===== config.mk =====
export PLATFORM = asap7
export DESIGN_NAME = gated_burst_monitor
export DESIGN_NICKNAME = d
export VERILOG_FILES = /design/src/rtl/gated_burst_monitor_pkg.sv /design/src/rtl/gated_burst_monitor_sync_2ff.sv /design/src/rtl/gated_burst_monitor.sv
export SDC_FILE = /design/constraint.sdc
export NUM_CORES = 1
export LEC_CHECK = 0
export BUFFER_PORTS_ARGS = -buffer_cell BUFx2_ASAP7_75t_R
export CAP_MARGIN = 20
export CORE_ASPECT_RATIO = 2
export CORE_MARGIN = 1.2
export CORE_UTILIZATION = 30
export CORNER = TC
export CTS_CLUSTER_DIAMETER = 5
export DETAILED_ROUTE_END_ITERATION = 6
export PLACE_DENSITY = 0.55
export SLEW_MARGIN = 0
export SYNTH_ARGS = -nofsm -noshare
export SYNTH_HDL_FRONTEND = slang
export SYNTH_HIERARCHICAL = 1
export SYNTH_MINIMUM_KEEP_SIZE = 0
export SYNTH_SLANG_ARGS = --single-unit

===== constraint.sdc =====
# times in ps, capacitances in fF
create_clock -name clk -period 350 [get_ports clk]
set_input_delay 35 -clock clk [delete_from_list [all_inputs] [get_ports clk]]
set_output_delay 35 -clock clk [all_outputs]
set_load 3 [all_outputs]

===== src/rtl/gated_burst_monitor_pkg.sv =====
// Shared types and constants for the gated burst monitor.
package gated_burst_pkg;

  // Monitor FSM states
  typedef enum logic [2:0] {
    ST_IDLE      = 3'd0,
    ST_ARM       = 3'd1,
    ST_WAIT_RISE = 3'd2,
    ST_HIGH      = 3'd3,
    ST_LOW       = 3'd4
  } state_t;

  // Width of the completed-burst counter
  localparam int BURST_CNT_W = 16;

endpackage


===== src/rtl/gated_burst_monitor_sync_2ff.sv =====
// Two-flop synchroniser for a single asynchronous bit, resets to 0.
module sync_2ff (
  input  logic i_clk,
  input  logic i_rst,
  input  logic i_d,
  output logic o_q
);

  logic r_meta;
  logic r_sync;

  // Shift the raw input through two flops to settle metastability
  always_ff @(posedge i_clk or posedge i_rst) begin
    if (i_rst) begin
      r_meta <= 1'b0;
      r_sync <= 1'b0;
    end else begin
      r_meta <= i_d;
      r_sync <= r_meta;
    end
  end

  assign o_q = r_sync;

endmodule


===== src/rtl/gated_burst_monitor.sv =====
// Receive-side checker for a gated burst clock. Measures every high and low
// run of the synchronised waveform, counts pulses per burst, and flags runs
// that deviate from the expected half-period or silence length.
//
// Handshake: there is none. burst_in is a free-running asynchronous level;
// enable is a synchronous level whose 0->1 edge captures the exp_* inputs.
// All event outputs (burst_done, err_high, err_low) are single-cycle pulses.
module gated_burst_monitor
  import gated_burst_pkg::*;
#(
  parameter int DIV_WIDTH    = 10,
  parameter int REP_WIDTH    = 4,
  parameter int PHASE2_WIDTH = 10,
  parameter int RUN_WIDTH    = 12
) (
  input  logic                    clk,
  input  logic                    reset,
  input  logic                    burst_in,
  input  logic                    enable,
  input  logic [DIV_WIDTH-1:0]    exp_m1,
  input  logic [PHASE2_WIDTH-1:0] exp_m2,
  input  logic [REP_WIDTH-1:0]    exp_repeat,
  output logic                    burst_done,
  output logic [BURST_CNT_W-1:0]  burst_count,
  output logic                    in_silence,
  output logic                    err_high,
  output logic                    err_low,
  output logic                    err_sticky,
  output logic                    cfg_invalid,
  output logic [RUN_WIDTH-1:0]    last_high_len,
  output logic [RUN_WIDTH-1:0]    last_low_len,
  output state_t                  dbg_state
);

  // Synchronised waveform and edge detection
  logic w_sync;
  logic r_sync_d;
  logic w_rise;
  logic w_fall;

  // Enable edge detection
  logic r_en_d;
  logic w_en_rise;

  // Captured configuration
  logic [DIV_WIDTH-1:0]    r_m1;
  logic [PHASE2_WIDTH-1:0] r_m2;
  logic [REP_WIDTH-1:0]    r_rep;

  // Run measurement and burst tracking
  state_t                 r_state;
  logic [RUN_WIDTH-1:0]   r_run;
  logic                   r_flagged;
  logic [REP_WIDTH-1:0]   r_pulse_cnt;
  logic                   r_gap;

  // Registered outputs
  logic                   r_burst_done;
  logic [BURST_CNT_W-1:0] r_burst_count;
  logic                   r_in_silence;
  logic                   r_err_high;
  logic                   r_err_low;
  logic                   r_err_sticky;
  logic                   r_cfg_invalid;
  logic [RUN_WIDTH-1:0]   r_last_high;
  logic [RUN_WIDTH-1:0]   r_last_low;

  // Derived helpers
  logic [RUN_WIDTH-1:0]   w_exp_high;
  logic [RUN_WIDTH-1:0]   w_exp_low;
  logic [RUN_WIDTH-1:0]   w_run_inc;
  logic [REP_WIDTH-1:0]   w_pulse_next;
  logic                   w_burst_end;

  sync_2ff u_sync (
    .i_clk (clk),
    .i_rst (reset),
    .i_d   (burst_in),
    .o_q   (w_sync)
  );

  assign w_rise    = w_sync & ~r_sync_d;
  assign w_fall    = ~w_sync & r_sync_d;
  assign w_en_rise = enable & ~r_en_d;

  assign w_exp_high   = RUN_WIDTH'(r_m1);
  assign w_exp_low    = r_gap ? RUN_WIDTH'(r_m2) : RUN_WIDTH'(r_m1);
  // Saturate rather than wrap so an absurdly long run cannot alias a short one
  assign w_run_inc    = (r_run == {RUN_WIDTH{1'b1}}) ? r_run : r_run + 1'b1;
  assign w_pulse_next = r_pulse_cnt + 1'b1;
  assign w_burst_end  = (r_rep != '0) && (w_pulse_next == r_rep);

  // Edge-detect delay flops; kept running even while disabled
  always_ff @(posedge clk or posedge reset) begin
    if (reset) begin
      r_sync_d <= 1'b0;
      r_en_d   <= 1'b0;
    end else begin
      r_sync_d <= w_sync;
      r_en_d   <= enable;
    end
  end

  // Monitor FSM: configuration capture, run measurement and error flags
  always_ff @(posedge clk or posedge reset) begin
    if (reset) begin
      r_state       <= ST_IDLE;
      r_m1          <= '0;
      r_m2          <= '0;
      r_rep         <= '0;
      r_run         <= '0;
      r_flagged     <= 1'b0;
      r_pulse_cnt   <= '0;
      r_gap         <= 1'b0;
      r_burst_done  <= 1'b0;
      r_burst_count <= '0;
      r_in_silence  <= 1'b0;
      r_err_high    <= 1'b0;
      r_err_low     <= 1'b0;
      r_err_sticky  <= 1'b0;
      r_cfg_invalid <= 1'b0;
      r_last_high   <= '0;
      r_last_low    <= '0;
    end else begin
      r_burst_done <= 1'b0;
      r_err_high   <= 1'b0;
      r_err_low    <= 1'b0;
      if (!enable) begin
        // Disable acts as a synchronous clear and takes priority over any edge
        r_state       <= ST_IDLE;
        r_m1          <= '0;
        r_m2          <= '0;
        r_rep         <= '0;
        r_run         <= '0;
        r_flagged     <= 1'b0;
        r_pulse_cnt   <= '0;
        r_gap         <= 1'b0;
        r_burst_count <= '0;
        r_in_silence  <= 1'b0;
        r_err_sticky  <= 1'b0;
        r_cfg_invalid <= 1'b0;
        r_last_high   <= '0;
        r_last_low    <= '0;
      end else if (w_en_rise) begin
        r_m1          <= exp_m1;
        r_m2          <= exp_m2;
        r_rep         <= exp_repeat;
        r_cfg_invalid <= (exp_m1 == '0);
        r_state       <= (exp_m1 == '0) ? ST_IDLE : ST_ARM;
      end else begin
        unique case (r_state)
          ST_IDLE: begin
            r_state <= ST_IDLE;
          end
          // Skip any high run already in progress when enable arrived
          ST_ARM: begin
            if (!w_sync) r_state <= ST_WAIT_RISE;
          end
          ST_WAIT_RISE: begin
            if (w_rise) begin
              r_state   <= ST_HIGH;
              r_run     <= RUN_WIDTH'(1);
              r_flagged <= 1'b0;
            end
          end
          ST_HIGH: begin
            if (w_fall) begin
              r_last_high <= r_run;
              if ((r_run != w_exp_high) && !r_flagged) begin
                r_err_high   <= 1'b1;
                r_err_sticky <= 1'b1;
              end
              r_state   <= ST_LOW;
              r_run     <= RUN_WIDTH'(1);
              r_flagged <= 1'b0;
              if (w_burst_end) begin
                r_burst_done  <= 1'b1;
                r_burst_count <= r_burst_count + 1'b1;
                r_pulse_cnt   <= '0;
                r_gap         <= (r_m2 != '0);
                r_in_silence  <= (r_m2 != '0);
              end else begin
                r_pulse_cnt  <= w_pulse_next;
                r_gap        <= 1'b0;
                r_in_silence <= 1'b0;
              end
            end else begin
              r_run <= w_run_inc;
              // Run is about to exceed the expected length: report once, now
              if ((r_run == w_exp_high) && !r_flagged) begin
                r_err_high   <= 1'b1;
                r_err_sticky <= 1'b1;
                r_flagged    <= 1'b1;
              end
            end
          end
          ST_LOW: begin
            if (w_rise) begin
              r_last_low <= r_run;
              if ((r_run != w_exp_low) && !r_flagged) begin
                r_err_low    <= 1'b1;
                r_err_sticky <= 1'b1;
              end
              r_state      <= ST_HIGH;
              r_run        <= RUN_WIDTH'(1);
              r_flagged    <= 1'b0;
              r_gap        <= 1'b0;
              r_in_silence <= 1'b0;
            end else begin
              r_run <= w_run_inc;
              if ((r_run == w_exp_low) && !r_flagged) begin
                r_err_low    <= 1'b1;
                r_err_sticky <= 1'b1;
                r_flagged    <= 1'b1;
              end
            end
          end
          default: begin
            r_state <= ST_IDLE;
          end
        endcase
      end
    end
  end

  assign burst_done    = r_burst_done;
  assign burst_count   = r_burst_count;
  assign in_silence    = r_in_silence;
  assign err_high      = r_err_high;
  assign err_low       = r_err_low;
  assign err_sticky    = r_err_sticky;
  assign cfg_invalid   = r_cfg_invalid;
  assign last_high_len = r_last_high;
  assign last_low_len  = r_last_low;
  assign dbg_state     = r_state;

endmodule


# ---- Word level (Yosys, flattened, before mapping)
# Cells that the tools add are included.
dict set report totals {
  out_inout_bits 49
  input_bits 28
  wordCells 154
  regBits 94
}
dict set report op_classes {
  n_eq_ne 29
  reduce_logical 18
  add_sub_neg 3
  bitwise 6
  muxes 78
}
# op count
set ops {}
lappend ops {{$mux W12} 14}
lappend ops {{$mux W16} 5}
lappend ops {{$mux W10} 5}
lappend ops {{$mux W1} 37}
lappend ops {{$pmux W12 S3} 1}
lappend ops {{$mux W4} 7}
lappend ops {{$eq A12 B10 Y1} 2}
lappend ops {{$ne A12 B10 Y1} 2}
lappend ops {{$ne A4 B4 Y1 const B} 6}
lappend ops {{$add A16 B1 Y16 const B} 1}
lappend ops {{$mux W3} 5}
lappend ops {{$add A12 B1 Y12 const B} 1}
lappend ops {{$eq A12 B12 Y1 const B} 1}
lappend ops {{$ne A2 B1 Y1 const B} 6}
lappend ops {{$reduce_and A3 Y1} 4}
lappend ops {{$logic_not A10 Y1} 1}
lappend ops {{$reduce_bool A10 Y1} 1}
lappend ops {{$ne A3 B3 Y1 const B} 3}
lappend ops {{$pmux W3 S3} 1}
lappend ops {{$reduce_and A4 Y1} 2}
lappend ops {{$eq A3 B2 Y1 const B} 2}
lappend ops {{$reduce_and A6 Y1} 1}
lappend ops {{$logic_and A1 B1 Y1} 5}
lappend ops {{$reduce_and A5 Y1} 1}
lappend ops {{15 further kinds} 20}

# ---- Longest topological paths before layout
# Gate-level depths: netlist of run 1.
dict set report logic_depth {
  ltp_word 8
  depth_mapped 8
  depth_no_buf 7
}

# ---- By module
# The synthesis of run 1 kept the hierarchy.
# mod cells_each area_each_um2 instances seq_area_each_um2
set by_module_without_submodules {}
lappend by_module_without_submodules {gated_burst_monitor 522 76.224 1 34.875}
lappend by_module_without_submodules {sync_2ff 6 1.021 1 0.758}

# ---- Least setup slack after synthesis of run 1
# OpenSTA, ideal clock, no wires.
dict set report synth_path {
  kind {register to register}
  startpoint {register r_pulse_cnt[1]}
  endpoint {register r_burst_count[4] (netlist: burst_count[4])}
  stages_incl_launch_ff 8
  synth_period_minus_slack_ps 317.9
  arrival_time_ps 296.3
  setup_time_ps 21.7
  setup_slack_ps 32.1
  cell_sequence {DFFASRHQNx1 OR3x1 XOR2x2 XNOR2x1 AO211x2 OA21x2 BUFx2 AO221x1}
}
dict set report synth_between {
  elab_chain_len 5
}
# element line
set synth_lines {}
lappend synth_lines {{from (decl)} gated_burst_monitor.sv:54} ;# logic [REP_WIDTH-1:0] r_pulse_cnt;
lappend synth_lines {{from (signal assigned)} gated_burst_monitor.sv:183} ;# r_pulse_cnt <= w_pulse_next;
lappend synth_lines {{$add A4 B1 Y4} gated_burst_monitor.sv:90} ;# assign w_pulse_next = r_pulse_cnt + 1'b1;
lappend synth_lines {{$eq A4 B4 Y1} gated_burst_monitor.sv:91} ;# assign w_burst_end = (r_rep != '0) && (w_pulse_next == r_rep);
lappend synth_lines {{$logic_and A1 B1 Y1} gated_burst_monitor.sv:91}
lappend synth_lines {{$ne A2 B1 Y1 (no line)} --}
lappend synth_lines {{$reduce_and A4 Y1 (no line)} --}
lappend synth_lines {{to (signal assigned)} gated_burst_monitor.sv:178} ;# r_burst_count <= r_burst_count + 1'b1;
lappend synth_lines {{to (decl)} gated_burst_monitor.sv:59} ;# logic [BURST_CNT_W-1:0] r_burst_count;
# No other way between the ends.
# A chain may end at the register's enable or synchronous reset.

# ---- Worst setup path in the final report of run 1
dict set report layout_path {
  startpoint {register r_run[3]}
  endpoint {register r_run[5]}
}
dict set report layout_between {
  elab_chain_len 6
  elab_cells_between_ends 8
}
# element line
set layout_lines {}
lappend layout_lines {{from (decl)} gated_burst_monitor.sv:52} ;# logic [RUN_WIDTH-1:0] r_run;
lappend layout_lines {{from (signal assigned)} gated_burst_monitor.sv:188} ;# r_run <= w_run_inc;
lappend layout_lines {{from (signal assigned)} gated_burst_monitor.sv:210} ;# r_run <= w_run_inc;
lappend layout_lines {{$add A12 B1 Y12 / $eq A12 B12 Y1 (equally long branches)} gated_burst_monitor.sv:89} ;# assign w_run_inc = (r_run == {RUN_WIDTH{1'b1}}) ? r_run : r_run + 1'b1;
lappend layout_lines {{$mux W12 *} gated_burst_monitor.sv:89}
lappend layout_lines {{$mux W12 (on tied branches)} {gated_burst_monitor.sv:198, gated_burst_monitor.sv:167}}
lappend layout_lines {{$pmux W12 S3 *} gated_burst_monitor.sv:151} ;# unique case (r_state)
lappend layout_lines {{$mux W12 *} gated_burst_monitor.sv:144} ;# end else if (w_en_rise) begin
lappend layout_lines {{$mux W12 *} gated_burst_monitor.sv:128} ;# if (!enable) begin
# Every way passes the cells marked *; elsewhere a longest branch is shown, timed or not. The select of a mux whose other input is x is not followed.

==> run metrics, run 1 <==
status=complete, no violations; chip width=13.7 um; Worst Hold Class=input pin to register; worst-margin pin slew=156 ps; wire per inst=2.06 um; worst hold slack=7.70 ps; crit path kind=register to register; commonest cells after routing, fill and taps aside=DFFASRHQNx1, TIEHIx1, BUFx2; setup TNS=0 ps; Hold Path Depth=2; clk root buf=BUFx8; Rows=83; M3 wire length=1010 um; CTS tree=built; Net Sw Frac=32.7%; Clk network pwr share=44.4%; GRT overflow=0; Yosys cell types=40; WL M2=629 um; critical path, cell by cell=OR2x2 -> OR4x2 -> OR3x1 -> OA211x2 -> AO21x1 -> AOI21x1; drt via density=6.34; maxcap violations=0; share of layout cells above drive strength 1=34.4%; Max Clk Rate=3.12 GHz; RSZ-0062 raised after global routing=no; Mapped Cells=528; IO Pins=77; Final Hold Vio Count=0; Reg power frac=40.0%; Synthesis Warnings=33; crit-path max FO=6; max-slew violations=0; Sink Count=94; cts bufs inserted=9; drt total wl=1800 um; later-pin clock latency in the skew report=57 ps; Starting Density=30.5%; via count=5536; CTS max path bufs=2; Die H=25.1 um; core box area=253 um^2; DR pass1 iterations=4; CP arrival=359 ps; maximum vdd drop=2.95 mV; Worst path slowest cell=DFFASRHQNx1; H-tree levels=3; vias in the first global route=5362; Final HPWL DP=1380 um; mapped cell area=77.2 um^2; crit-path max cell delay=85 ps; Final nets=731; first-pass GRT wire length=2850 um; First DRT Iteration DRCs=120; Post-Syn Area per Cell=0.146 um^2; postcts setup bufs=0; # port buffers=76; Clk pin slew, worst setup/hold paths=19 ps; PwrDens=5500 mW/mm^2; Final Critical Period=321 ps; M4 wire length=95 um; Post-synth ARST share=100%; routability congestion estimate=0.585; synthesis-to-layout area growth=21.8%; Static Leak=0.0680 uW; final setup vio count=0; DRC Markers=0; R2R depth=6; ant diodes=0; Finished Core Util=37.2%; Setup crit end kind=register; max_slew headroom=51.3%; period utilization=91.7%; GRT Total Usage=6.41%; Switch Pwr=169 uW; combinational power share=15.6%; top_reg_cell synth=DFFASRHQNx1; FF+latch count, synth=94; CP Data Required Time=388 ps; largest net degree at the start of global routing=67; die area=345 um^2; post-route ant nets=0; Pint=348 uW; worst-case clock skew=3.53 ps; CP startpoint kind=register; sequential share of the synthesized area=46.1%
==> registers in the layout, indices dropped and copies added, names as in the netlist, 3 cells and up <==
signal,cells
burst_count,16
last_high_len,12
r_pulse_cnt,4
dbg_state,3
r_rep,4
last_low_len,12
r_m2,10
r_m1,10
r_run,12
==> timing repair <==
item | 4_1_cts | 5_1_grt
gates resized for setup | 0 | 0
hold buffers | 4 | 0
hold endpoints to repair | 6 | 0
==> per-layer routing <==
metal | part of all wire, % | vias to the layer above | global-route usage (%)
M1 | - | 2056 | -
M2 | 35 | 3174 | 12.1
M3 | 56 | 248 | 14.8
M4 | 5.3 | 55 | 1.69
M5 | 3.1 | 3 | 2.29
M6 | 0.056 | 0 | 0
M7 | 0 | - | 0
==> final timing paths <==
| path | startpoint | to | slack, ps |
|---|---|---|---|
| max reg2reg | r_run[3]$_DFFE_PP0P_ | r_run[5]$_DFFE_PP0P_ | 29 |
| max in group asynchronous | reset | burst_count[11]$_DFFE_PP0P_ | 231 |
| max | r_run[3]$_DFFE_PP0P_ | r_run[5]$_DFFE_PP0P_ | 29 |
| min | exp_m2[4] | r_m2[4]$_DFFE_PP0P_ | 8 |
| min in group asynchronous | reset | u_sync/o_q$_DFF_PP0_ | 14 |
| min reg2reg | u_sync/r_meta$_DFF_PP0_ | u_sync/o_q$_DFF_PP0_ | 52 |
==> power groups by stage <==
stage	Clock, uW	Combinational (uW)	Sequential (uW)
2_1_floorplan	0	65.6	211
3_3_place_gp	0	79.4	212
3_5_place_dp	0	80.1	212
4_1_cts	234	81.0	207
5_1_grt	244	85.6	207
6_report	229	80.8	207
==> cell type report <==
cell class / instances / area, um^2
multi-input combinational: 329 / 35.9
tap: 166 / 4.84
clock inverter: 4 / 0.365
clock buffer: 11 / 1.95
tie: 94 / 4.11
sequential: 94 / 35.6
timing repair buffer: 100 / 7.81
inverter: 75 / 3.41
fill: 1271 / 159
==> synthesized netlist by cell type (4+ instances only) <==
library cell	count	share of area, %
OR4x1	12	1.6
OR3x1	26	2.9
AND4x1	13	1.7
XOR2x2	14	2.9
AO31x2	6	1.8
NOR2x1	18	2.0
AND3x1	26	2.9
OAI21x1	12	1.8
INVx1	72	4.1
AO21x1	28	3.2
OA211x2	43	6.5
XNOR2x2	15	3.1
BUFx2	23	2.2
NAND2x1	43	4.9
AOI21x1	5	0.76
DFFASRHQNx1	94	46
OA21x2	15	2.0
OR2x2	5	0.57
AO221x1	4	0.76
AND2x2	17	1.9
==> worst max-delay path: cells and delay by family, from the launching register on <==
kind | cells | cell delay, ps
AOI/OAI and AO/OA | 3 | 81
DFF | 1 | 85
and+or+nand+nor | 3 | 134
==> through the flow <==
step | total power [uW] | instances | instance area, um^2 | setup slack [ps]
finish | 517 | 873 | 94.1 | 29.1
floorplan | 277 | 620 | 81.3 | 32.1
global route | 537 | 873 | 94.1 | 23.4
global placement | 292 | 854 | 91.4 | 36.2
CTS | 522 | 873 | 94.1 | 31.5
detailed placement | 293 | 854 | 91.4 | 32.6
==> kinds of logic (layout without fill, tap and decap cells) <==
logic type      after synthesis  after routing  synth area share [%]
other cells                   2             94                 0.113
buf+inv                     103            190                  7.25
simple gates                172            172                  20.6
compound gates              125            125                  19.2
flops                        94             94                  46.1
xor+xnor                     32             32                  6.70
Power figures use the tool's default switching activity.
==> run 2, diff against run 1 <==
--- a/config.mk
+++ b/config.mk
@@ -11,6 +11,7 @@
 export CORE_MARGIN = 1.2
 export CORE_UTILIZATION = 30
 export CORNER = TC
+export CTS_BUF_LIST = BUFx16f_ASAP7_75t_R
 export CTS_CLUSTER_DIAMETER = 5
 export DETAILED_ROUTE_END_ITERATION = 6
 export PLACE_DENSITY = 0.55
==> run 2 against run 1 <==
  * Wire length shrank 0.17%
  * Flip-flop and latch count unchanged
  * First-iteration DRC count fell by 2.5%
  * Setup slack gained 0.79 ps
  * Total power up 17%
  * Final cell count unchanged
  * Register-to-register slack about the same
  * Die area is the same
  * Clock skew rose by 0.74 ps
  * Non-clock buffer count did not move
  * Largest cell class unchanged
  * Largest power group unchanged
  * Highest routed layer is now M5
==> run metrics, run 2 (synthesis gave the netlist of run 1 again) <==
chip width=13.7 um (unchanged); postcts setup bufs=0 (unchanged); status=complete, no violations (unchanged); critical path, cell by cell=OR2x2 -> OR4x2 -> OR3x1 -> OA211x2 -> AO21x1 -> AOI21x1 (unchanged); M2 usage=12.0% (was 12.1%); First DRT Iteration DRCs=117 (was 120); max-slew violations=0 (unchanged); Worst path slowest cell=DFFASRHQNx1 (unchanged); H-tree levels=3 (unchanged); worst-margin pin slew=156 ps (about the same); DRC Markers=0 (unchanged); RSZ-0062 raised after global routing=no (unchanged); IO Pins=77 (unchanged); drt total wl=1790 um (was 1800 um); # port buffers=76 (unchanged); maxcap violations=0 (unchanged); wire per inst=2.05 um (was 2.06 um); # hold bufs at CTS=4 (unchanged); setup TNS=0 ps (unchanged); Die H=25.1 um (unchanged); crit-path max cell delay=83 ps (was 85 ps); Clk pin slew, worst setup/hold paths=12 ps (was 19 ps); Final Hold Vio Count=0 (unchanged); commonest cells after routing, fill and taps aside=DFFASRHQNx1, TIEHIx1, BUFx2 (unchanged); GR Util M4=1.69% (unchanged); Rows=83 (unchanged); fill cell count=1264 (was 1271); gr busiest metal=M3 (unchanged); CP Data Required Time=379 ps (was 388 ps); max reg flops=16 (unchanged); Sink Count=94 (unchanged); later-pin clock latency in the skew report=50 ps (was 57 ps); CP startpoint kind=register (unchanged); share of layout cells above drive strength 1=34.4% (unchanged); Area after DPL=91.4 um^2 (unchanged); worst-case clock skew=4.26 ps (was 3.53 ps); GRT overflow=0 (unchanged); Final HPWL DP=1380 um (unchanged); GRT Total Usage=6.39% (was 6.41%); drt via density=6.32 (was 6.34); post-route ant nets=0 (unchanged); clk root buf=BUFx16f (was BUFx8); M3 usage=14.8% (about the same); Max Clk Rate=3.12 GHz (about the same); Setup crit end kind=register (unchanged); CTS tree=built (unchanged); Final Critical Period=320 ps (was 321 ps); PwrDens=6350 mW/mm^2 (was 5500 mW/mm^2); routability congestion estimate=0.585 (unchanged); crit path buf inv count=0 (unchanged); combinational power share=13.4% (was 15.6%); Worst Hold Class=input pin to register (unchanged); first-pass GRT wire length=2840 um (was 2850 um); vias in the first global route=5367 (was 5362); crit path kind=register to register (unchanged); design area=95.1 um^2 (was 94.1 um^2); period utilization=91.4% (was 91.7%); Finished Core Util=37.6% (was 37.2%); Final nets=731 (unchanged); CP arrival=349 ps (was 359 ps); Starting Density=30.5% (unchanged); post-CTS sizing=0 (unchanged); CP delay by family, top=simple AND/OR/NAND/NOR gates (unchanged); synthesis-to-layout area growth=23.1% (was 21.8%); dpl cells=854 (unchanged); Net Sw Frac=30.8% (was 32.7%); largest net degree at the start of global routing=67 (unchanged); Switch Pwr=186 uW (was 169 uW); Reg power frac=34.5% (was 40.0%); via count=5520 (was 5536); maximum vdd drop=4.03 mV (was 2.95 mV); cts bufs inserted=9 (unchanged); max_slew headroom=51.3% (about the same); die area=345 um^2 (unchanged); Post-Layout Cell Count=873 (unchanged); Static Leak=0.0700 uW (was 0.0680 uW); worst hold slack=16.8 ps (was 7.70 ps); final setup vio count=0 (unchanged); DR pass1 iterations=3 (was 4); CTS max path bufs=2 (unchanged); core box area=253 um^2 (unchanged); Pint=418 uW (was 348 uW); Clk network pwr share=52.1% (was 44.4%); ant diodes=0 (unchanged); crit-path max FO=6 (unchanged)
## run 2: final timing paths
check | from | end | slack (ps) | cells past startpoint
worst max-delay path | r_run[3]$_DFFE_PP0P_ | r_run[5]$_DFFE_PP0P_ | 30 | 6
worst min-delay path | exp_m2[4] | r_m2[4]$_DFFE_PP0P_ | 17 | 2
worst max register to register | r_run[3]$_DFFE_PP0P_ | r_run[5]$_DFFE_PP0P_ | 30 | 6
worst min register to register | u_sync/r_meta$_DFF_PP0_ | u_sync/o_q$_DFF_PP0_ | 52 | 1
max in group asynchronous | reset | burst_count[11]$_DFFE_PP0P_ | 223 | 4
min in group asynchronous | reset | u_sync/o_q$_DFF_PP0_ | 22 | 4
## run 2: stage by stage
stage / total power [uW] / setup slack [ps]
2_1_floorplan: 277 / 32.1
3_3_place_gp: 292 / 36.2
3_5_place_dp: 293 / 32.6
4_1_cts: 609 / 28.5
5_1_grt: 624 / 22.8
6_report: 604 / 29.9
## run 2: per-layer routing
layer	up-vias	wire (um)
M5	0	56
M3	245	1010
M1	2056	-
M2	3172	627
M4	47	95
M6	0	0
M7	-	0
## run 2: final cells by class
class / instances / area (um^2) / share of cell area [%]
clock buffer: 9 / 2.89 / 3.04
clock inverter: 6 / 0.481 / 0.506
inverter: 75 / 3.41 / 3.59
multi-input combinational: 329 / 35.9 / 37.8
sequential: 94 / 35.6 / 37.5
tap: 166 / 4.84 / 5.09
tie: 94 / 4.11 / 4.32
timing repair buffer: 100 / 7.81 / 8.22
## run 2: power groups by stage
stage	clock network [uW]	registers [uW]	logic, uW
CTS	319	209	81.0
finish	315	208	80.8
global route	329	209	85.6
global placement	0	212	79.4
floorplan	0	211	65.6
detailed placement	0	212	80.1
==> run 3, diff against run 2 <==
--- a/config.mk
+++ b/config.mk
@@ -14,7 +14,9 @@
 export CTS_BUF_LIST = BUFx16f_ASAP7_75t_R
 export CTS_CLUSTER_DIAMETER = 5
 export DETAILED_ROUTE_END_ITERATION = 6
+export GPL_TIMING_DRIVEN = 0
 export PLACE_DENSITY = 0.55
+export SKIP_CTS_REPAIR_TIMING = 1
 export SLEW_MARGIN = 0
 export SYNTH_ARGS = -nofsm -noshare
 export SYNTH_HDL_FRONTEND = slang
==> run 3 against run 2 <==
  * Maximum frequency shrank 6.5%
  * Clock power grew 3%
  * Register-to-register slack lost 22 ps
  * Total power grew 2.4%
  * Count of clock-buffer cells in the layout is the same
  * Sequential power is essentially flat
  * Critical endpoint is now r_run[3]$_DFFE_PP0P_
  * Highest routed layer unchanged
==> run metrics, run 3 (synthesis gave the netlist of run 1 again) <==
max_slew headroom=75.4% (was 51.3%); maxcap violations=0 (unchanged); worst-case clock skew=5.27 ps (was 4.26 ps); dpl cells=864 (was 854); CP arrival=376 ps (was 349 ps); drt via density=6.23 (was 6.32); # port buffers=76 (unchanged); FF-to-FF setup slack=8 ps (was 30 ps); first-pass GRT wire length=2820 um (was 2840 um); Rows=83 (unchanged); routability congestion estimate=0.583 (was 0.585); status=complete, no violations (unchanged); PwrDens=6380 mW/mm^2 (was 6350 mW/mm^2); via count=5542 (was 5520); worst hold slack=1.99 ps (was 16.8 ps); worst r2r src=r_run[2]$_DFFE_PP0P_ (was r_run[3]$_DFFE_PP0P_); final setup vio count=0 (unchanged); vias in the first global route=5053 (was 5367); Net Sw Frac=31.4% (was 30.8%); CP Data Required Time=384 ps (was 379 ps); DRC Markers=0 (unchanged); CP startpoint kind=register (unchanged); Static Leak=0.0722 uW (was 0.0700 uW); ant diodes=0 (unchanged); core box area=253 um^2 (unchanged); Post-Layout Cell Count=890 (was 873); R2R depth=6 (unchanged); Max Clk Rate=2.92 GHz (was 3.12 GHz); CTS max path bufs=2 (unchanged); share of layout cells above drive strength 1=35.8% (was 34.4%); Sink Count=94 (unchanged); later-pin clock latency in the skew report=51 ps (was 50 ps); Reg power frac=33.7% (was 34.5%); post-route ant nets=0 (unchanged); Starting Density=30.5% (unchanged); DR pass1 iterations=4 (was 3); synthesis-to-layout area growth=25.4% (was 23.1%); CTS tree=built (unchanged); maximum vdd drop=4.18 mV (was 4.03 mV); combinational power share=13.9% (was 13.4%); max-slew violations=0 (unchanged); Finished Core Util=38.3% (was 37.6%); drt total wl=1860 um (was 1790 um); period utilization=97.8% (was 91.4%); crit path kind=register to register (unchanged); wire per inst=2.09 um (was 2.05 um); WL M2=644 um (was 627 um); First DRT Iteration DRCs=154 (was 117); chip width=13.7 um (unchanged); worst-margin pin slew=78.6 ps (was 156 ps); Final Hold Vio Count=0 (unchanged); largest net degree at the start of global routing=45 (was 67); die area=345 um^2 (unchanged); Switch Pwr=194 uW (was 186 uW); worst r2r dst=r_run[3]$_DFFE_PP0P_ (was r_run[5]$_DFFE_PP0P_); most common cell after layout, fill and taps aside=BUFx2; Final Critical Period=342 ps (was 320 ps); Pint=424 uW (was 418 uW); Final HPWL DP=1470 um (was 1380 um); IO Pins=77 (unchanged); clk root buf=BUFx16f (unchanged); crit-path max FO=6 (unchanged); Clk network pwr share=52.4% (was 52.1%); Final nets=747 (was 731); M3 wire length=1050 um (was 1010 um); Die H=25.1 um (unchanged); Clk pin slew, worst setup/hold paths=14 ps (was 12 ps); H-tree levels=3 (unchanged); GRT Total Usage=6.56% (was 6.39%); max reg flops=16 (unchanged); cts bufs inserted=9 (unchanged); M4 wire length=93 um (was 95 um); Worst Hold Class=input pin to async pin (was input pin to register); GRT overflow=0 (unchanged); commonest cells after routing, fill and taps aside=BUFx2, DFFASRHQNx1, TIEHIx1 (was DFFASRHQNx1, TIEHIx1, BUFx2); Setup crit end kind=register (unchanged)
## run 3: how the worst max path moves through the flow
stage	startpoint	to	slack [ps]	depth (start not counted)
floorplan	r_pulse_cnt[1]$_DFFE_PP0P_	burst_count[4]$_DFFE_PP0P_	32	7
global placement	reset	burst_count[6]$_DFFE_PP0P_	-32	2
detailed placement	r_pulse_cnt[1]$_DFFE_PP0P_	burst_count[12]$_DFFE_PP0P_	-10	7
CTS	r_pulse_cnt[1]$_DFFE_PP0P_	burst_count[9]$_DFFE_PP0P_	-7	7
global route	r_pulse_cnt[0]$_DFFE_PP0P_	burst_count[1]$_DFFE_PP0P_	-0.2	7
finish	r_run[2]$_DFFE_PP0P_	r_run[3]$_DFFE_PP0P_	8	6
## run 3: metal layers
layer  track usage (%)  share of wire, %  up-vias
M3                15.2                57      229
M7                   0                 0        -
M4                1.56               5.0       64
M6                   0                 0        0
M5                2.45               3.7        0
M2                12.4                35     3160
M1                   -                 -     2089
## run 3: metrics by stage
step           power [uW]  worst slack [ps]  cell area (um^2)  setup TNS (ps)
3_5_place_dp          298             -10.5              92.6           -43.3
3_3_place_gp          294             -31.6              91.6           -2341
4_1_cts               622             -7.22              96.0           -46.8
5_1_grt               637            -0.235              96.9          -0.235
2_1_floorplan         277              32.1              81.3               0
6_report              618              7.78              96.9               0
## run 3: critical path, cell delays in order, from the launching register on
cell and delay [ps]:
DFFASRHQNx1 88, OR3x2 53, OR4x2 61, OR3x1 38
OA211x2 46, XNOR2x1 16, AND2x4 21
## run 3: layout make-up
cell class              count  area (um^2)
tie cells                  94         4.11
repair buffers             88         7.25
clock inverters             7        0.598
inverters                  75         3.40
flip-flops and latches     94         35.6
fillers                  1317          156
clock buffers               9         2.89
plain buffers              28         2.25
multi-input cells         329         35.9
well taps                 166         4.84
## run 3: power by group through the flow
stage / clock (uW) / sequential (uW) / combinational [uW]
2_1_floorplan: 0 / 211 / 65.6
3_3_place_gp: 0 / 213 / 81.4
3_5_place_dp: 0 / 212 / 85.1
4_1_cts: 328 / 209 / 85.2
5_1_grt: 337 / 209 / 91.2
6_report: 324 / 208 / 86.2
